`config.mk`:
```
export PLATFORM = asap7
export DESIGN_NAME = wb_regfile
export DESIGN_NICKNAME = d
export VERILOG_FILES = /design/src/rtl/wb_regfile.sv
export SDC_FILE = /design/constraint.sdc
export NUM_CORES = 1
export LEC_CHECK = 0
export BUFFER_PORTS_ARGS = -buffer_cell BUFx2_ASAP7_75t_R
export CAP_MARGIN = 40
export CORE_ASPECT_RATIO = 0.75
export CORE_MARGIN = 1
export CORE_UTILIZATION = 40
export CORNER = TC
export CTS_BUF_LIST = BUFx16f_ASAP7_75t_R
export CTS_CLUSTER_DIAMETER = 40
export CTS_CLUSTER_SIZE = 14
export DETAILED_ROUTE_END_ITERATION = 16
export GPL_ROUTABILITY_DRIVEN = 0
export HOLD_SLACK_MARGIN = 12.0
export REMOVE_ABC_BUFFERS = 1
export SLEW_MARGIN = 30
export SYNTH_ARGS = -nofsm -noshare
export SYNTH_HDL_FRONTEND = slang
export SYNTH_SLANG_ARGS = --single-unit
export TNS_END_PERCENT = 5
```
`constraint.sdc`:
```
# times in ps, capacitances in fF
create_clock -name clk -period 345 [get_ports clk]
set_input_delay 34.5 -clock clk [delete_from_list [all_inputs] [get_ports clk]]
set_output_delay 34.5 -clock clk [all_outputs]
set_load 2 [all_outputs]
```
`src/rtl/wb_regfile.sv`:
```
// Write-back mux plus an 8 x 19-bit architectural register file. It has two
// combinational read ports with same-cycle bypass and keeps debug commit tracking.

module wb_regfile_rdport #(
  parameter bit R0_ZERO = 1'b0
) (
  input  logic [2:0]       addr_i,
  input  logic             commit_i,
  input  logic [2:0]       wb_rd_i,
  input  logic [18:0]      wb_data_i,
  input  logic [7:0][18:0] regs_i,
  output logic [18:0]      data_o
);
  always_comb begin
    data_o = regs_i[addr_i];
    if (R0_ZERO && addr_i == 3'd0)
      data_o = '0;
    else if (commit_i && wb_rd_i == addr_i)
      data_o = wb_data_i;
  end
endmodule

module wb_regfile #(
  parameter bit R0_ZERO = 1'b0,
  parameter int CNT_W   = 16
) (
  input  logic             clk,
  input  logic             rst_n,
  input  logic             WB_regwrite,
  input  logic             WB_memtoreg,
  input  logic [18:0]      WB_rdata,
  input  logic [18:0]      WB_out,
  input  logic [2:0]       WB_rd,
  input  logic [2:0]       rs1_addr,
  input  logic [2:0]       rs2_addr,
  output logic [18:0]      rs1_data,
  output logic [18:0]      rs2_data,
  output logic [18:0]      wb_data,
  output logic [2:0]       last_rd,
  output logic [18:0]      last_wdata,
  output logic             last_valid,
  output logic [CNT_W-1:0] wr_count,
  input  logic             clr_count
);
  localparam int NUM_RD = 2;

  logic [7:0][18:0]        regs_q;
  logic [2:0]              last_rd_q;
  logic [18:0]             last_wdata_q;
  logic                    last_valid_q;
  logic [CNT_W-1:0]        cnt_q, cnt_d;
  logic                    commit;
  logic [NUM_RD-1:0][2:0]  rd_addr;
  logic [NUM_RD-1:0][18:0] rd_data;

  assign wb_data = WB_memtoreg ? WB_rdata : WB_out;
  assign commit  = WB_regwrite && !(R0_ZERO && WB_rd == 3'd0);

  // Clear takes precedence over a same-edge commit.
  always_comb begin
    cnt_d = cnt_q;
    if (clr_count)   cnt_d = '0;
    else if (commit) cnt_d = cnt_q + 1'b1;
  end

  always_ff @(posedge clk or negedge rst_n) begin
    if (!rst_n) begin
      regs_q       <= '0;
      last_rd_q    <= '0;
      last_wdata_q <= '0;
      last_valid_q <= 1'b0;
      cnt_q        <= '0;
    end else begin
      cnt_q <= cnt_d;
      if (commit) begin
        regs_q[WB_rd] <= wb_data;
        last_rd_q     <= WB_rd;
        last_wdata_q  <= wb_data;
        last_valid_q  <= 1'b1;
      end
    end
  end

  assign rd_addr[0] = rs1_addr;
  assign rd_addr[1] = rs2_addr;

  for (genvar p = 0; p < NUM_RD; p++) begin : g_rd
    wb_regfile_rdport #(.R0_ZERO(R0_ZERO)) u_port (
      .addr_i    (rd_addr[p]),
      .commit_i  (commit),
      .wb_rd_i   (WB_rd),
      .wb_data_i (wb_data),
      .regs_i    (regs_q),
      .data_o    (rd_data[p])
    );
  end

  assign rs1_data   = rd_data[0];
  assign rs2_data   = rd_data[1];
  assign last_rd    = last_rd_q;
  assign last_wdata = last_wdata_q;
  assign last_valid = last_valid_q;
  assign wr_count   = cnt_q;
endmodule

```
* Yosys cells after proc, flatten, opt, wreduce, memory -nomap -nowiden *
Cells that the tools add are included.

word-level totals
  flip-flop bits (word level) = 191
  word-level logic and storage cells = 35

cells by class
  add/sub/neg operators = 1
  $lt $le $gt $ge = 4
  eq/ne operators = 2
  multiplexer cells = 12
  reduce and logical (&&, ||, !) cells = 4

operators by type and width
  operator                                                           count
  bitwise mux 152 bit                                                1
  binary-select mux 19 bit (select 3 bit)                            2
  two-way mux 19 bit                                                 6
  demux 19 bit (select 3 bit)                                        1
  two-way mux 16 bit                                                 2
  adder 16 x 1 -> 16 bit, second input constant                      1
  less-than comparator 3 x 4 -> 1 bit, second input constant         3
  equality test 3 bit                                                2
  greater-or-equal comparator 3 x 1 -> 1 bit, second input constant  1
  logical AND 1 bit                                                  3
  nonzero test 2 bit                                                 1

* Depth between registers and ports, before layout *
  word-level depth = 5
  gate-level depth with buffers = 7
  depth with buffers taken out = 4

* Modules after synthesis *
A second synthesis with hierarchy kept.

second synthesis, totals
  cell total of the unflattened synthesis = 1434
  area, all modules = 188.519 um2

modules (own cells, without submodules)
  module             instances  cells each  area an instance (um2)
  wb_regfile         1          904         130.258
  wb_regfile_rdport  2          265         29.131

* Worst setup path after synthesis *
OpenSTA, ideal clock, no wires.

  path kind = reg2reg
  from = register cnt_q[5] (netlist: wr_count[5])
  to = register cnt_q[15] (netlist: wr_count[15])
  data arrival time = 241.4 ps
  required time = 337.2 ps
  setup slack = 95.9 ps
  stages on the path, launching flop included = 5
  buffers on the path = 0
  clock period less this slack = 249.1 ps
  cell sequence = DFFASRHQNx1 OR3x1 OR5x1 OR5x1 AND3x2

between the ends
  longest elaborated chain between the ends = 3

ends and longest elaborated chain
  what                    line  source
  start, declared         51    logic [CNT_W-1:0] cnt_q, cnt_d;
  start signal, assigned  74    cnt_q <= cnt_d;
  adder 16 x 1 -> 16 bit  63    else if (commit) cnt_d = cnt_q + 1'b1;
  two-way mux 16 bit      63
  two-way mux 16 bit      62    if (clr_count) cnt_d = '0;

No other way between the ends. The select of a mux whose other input is x is not followed.
A chain may end at the register's enable or synchronous reset.

* Final worst setup path *
  from = input WB_memtoreg
  to = output rs2_data[11]

between the ends
  longest elaborated chain between the ends = 2

ends and longest elaborated chain
  what                line  source
  start, declared     30    input logic WB_memtoreg,
  two-way mux 19 bit  56    assign wb_data = WB_memtoreg ? WB_rdata : WB_out;
  two-way mux 19 bit  18    else if (commit_i && wb_rd_i == addr_i)
  end, declared       37    output logic [18:0] rs2_data,

No other way between the ends.

==> impl_metrics.tcl <==
set metrics [dict create \
    status "finished clean" \
    yosysTopAreaCell "DFFASRHQNx1" \
    max_freq_mhz 3010 \
    cap_violations 0 \
    ys.flop_type "DFFASRHQNx1" \
    start_kind "primary input" \
    crit_chain "BUFx2, INVx2, AO21x1, AND2x2, AO31x2, BUFx2" \
    finalMaxSlewViolations 0 \
    n_antenna_cell 0 \
    synth_area_leaders "DFFASRHQNx1 39%, NAND2x1 15%, OA211x2 9.6%" \
    grt_overflow_total 0 \
    avgSynthCellArea_um2 0.133 \
    hp-class "in2reg" \
    post-route-period-util_pct 96.4 \
    cp_common_cell "BUFx2" \
    critical_path.slowest_cell "AO21x1" \
    start_util_pct 40.8 \
    clock-sinks 191 \
    synth_cell_types 31 \
    synth-simple-area-share_pct 24.8 \
    clkTransAtPathRegs_ps 13 \
    synth-adder-area-share_pct 0 \
    wl_um 4750 \
    synthCells 1407 \
    cts_made_buffers 17 \
    grt_first_pass_wirelength_um 7090 \
    dpl_worst_slack_ps 19.3 \
    htreeDepth 4 \
    grt.m3_usage_pct 19.3 \
    cts_tree "done" \
    required_ps 311 \
    final_area_um2 213 \
    slew_headroom_pct 30.5 \
    cts_max_path_buffers 2 \
    crit_path_end_kind "primary output" \
    syn_to_final_growth_pct 13.9 \
    peakVddDrop_mv 5.95 \
    fp-row-count 68 \
    cp_top_family "buffers and inverters" \
    die_x_um 26.9 \
    synth_seq_cells 191 \
    drive_gt1_share_pct 40.2 \
    synth-seq-area-share_pct 38.8 \
    drc 0 \
    drt_iter0_markers 463 \
    power_density_mw_per_mm2 10300 \
    worst_pin_slew_ps 222 \
    grt_usage_pct 10.2 \
    fin_cells 1848 \
    postPlaceCellArea_um2 205 \
    vias 14112 \
    ios 148 \
    grt_busiest_layer "M2" \
    slowest_delay_ps 69 \
    grt_max_degree 85 \
    finClkSkew_ps 7.27 \
    postRouteAntennaNets 0 \
    cts_hold_buffers 4 \
    io_buffers 147 \
    hpwl_um 3100 \
    netlist_area_um2 187 \
    dp_cells 1811 \
    dieArea_um2 558 \
    setup_tns_ps 0 \
    synth_compound_area_share_pct 25.7 \
    cts_resized 0 \
    post-route-min-period_ps 333 \
    routed_via_density 7.64 \
    fin_ws_ps 12.4 \
    coreArea_um2 457 \
    layout_commonest_cell "NAND2x1" \
    worstPathArrival_ps 298 \
    hold_ws_ps 19.8 \
    yosys_warnings 1 \
    use_m2_pct 26.3 \
    grt_pass1_vias 12090 \
    worstPathMaxFanout 19 \
    finalHoldViolCount 0 \
    root_buffer "BUFx16f" \
    cts_setup_buffers 0 \
    clk-insertion-delay-late_ps 65 \
    fin_nets 1751 \
    regToRegSetupSlack_ps 71 \
    async_reset_ff_share_pct 100 \
    leakage_nw 151 \
    use_m4_pct 2.84 \
    setup_viol_count_final 0 \
    post_drt_wl_per_cell_um 2.57 \
    layout_common_cells "327 x NAND2x1, 191 x DFFASRHQNx1, 191 x TIEHIx1, 171 x OA21x2, 162 x INVx1" \
    dr.pass1.iters 4 \
    grt_setup_unrepaired "false" \
    total_power_mw 2.19 \
    path_buf_inv 3 \
    dieHeight_um 20.7 \
    synth_comb_area_leader "compound AO/OA/AOI/OAI gates" \
    setup.worst_path.class "in2out" \
    postLayoutCoreUtil_pct 46.5 \
    synth_xor_area_share_pct 0.813 \
    yosys.area.top_type_share_pct 38.8 \
]
-- logic make-up (layout without fill, tap and decap cells) --
kind of cell	after synthesis	in the layout
AO/OA/AOI/OAI	398	398
XOR/XNOR	9	9
buffers and inverters	291	406
flip-flops	191	191
other	1	191
AND/OR/NAND/NOR	517	517
-- worst paths after layout --
check	start	end	cells after the start
worst max-delay path	WB_memtoreg	rs2_data[11]	6
worst min-delay path	WB_rd[0]	last_rd[0]	3
worst max register to register	wr_count[4]	wr_count[15]	4
worst min register to register	last_valid	last_valid	1
max in group asynchronous	rst_n	regs_q[49]	5
min in group asynchronous	rst_n	regs_q[128]	4
-- cells in the mapped netlist (6+ instances only) --
| master | instances |
|---|---|
| AO31x2 | 42 |
| OA21x2 | 171 |
| OA211x2 | 154 |
| BUFx4f | 6 |
| OR4x1 | 9 |
| BUFx2 | 80 |
| OR3x1 | 83 |
| INVx1 | 161 |
| NAND2x1 | 327 |
| AND3x1 | 10 |
| DFFASRHQNx1 | 191 |
| BUFx6f | 18 |
| AND2x2 | 64 |
| AO21x1 | 28 |
| BUFx3 | 24 |
-- state kept, by name (all words and copies together), names as in the netlist --
signal and flops:
last_valid 1, wr_count 16, last_rd 3, regs_q 152, last_wdata 19
-- metal layers --
| metal | part of all wire, % | wire length [um] |
|---|---|---|
| M2 | 42 | 1990 |
| M3 | 46 | 2200 |
| M4 | 10 | 481 |
| M5 | 1.7 | 79 |
| M6 | 0 | 0 |
| M7 | 0 | 0 |
-- worst min-delay path, delay by kind of cell --
| family | cells | cell delay, ps |
|---|---|---|
| simple gates | 1 | 26 |
| buf+inv | 1 | 24 |
| compound gates | 1 | 11 |
-- report_power, final --
| part | internal [mW] | switching (mW) |
|---|---|---|
| logic | 0.381 | 0.305 |
| clock network | 0.354 | 0.285 |
| registers | 0.736 | 0.125 |
-- cell type report --
| cell class | instances | area (um2) |
|---|---|---|
| flip-flops and latches | 191 | 72.4 |
| inverters | 163 | 7.16 |
| tie cells | 191 | 8.35 |
| repair buffers | 211 | 18.1 |
| clock inverters | 15 | 1.37 |
| fillers | 2330 | 245 |
| clock buffers | 17 | 5.45 |
| well taps | 136 | 3.97 |
| multi-input cells | 924 | 95.7 |
Note: power is estimated with default switching activity, not from simulation.
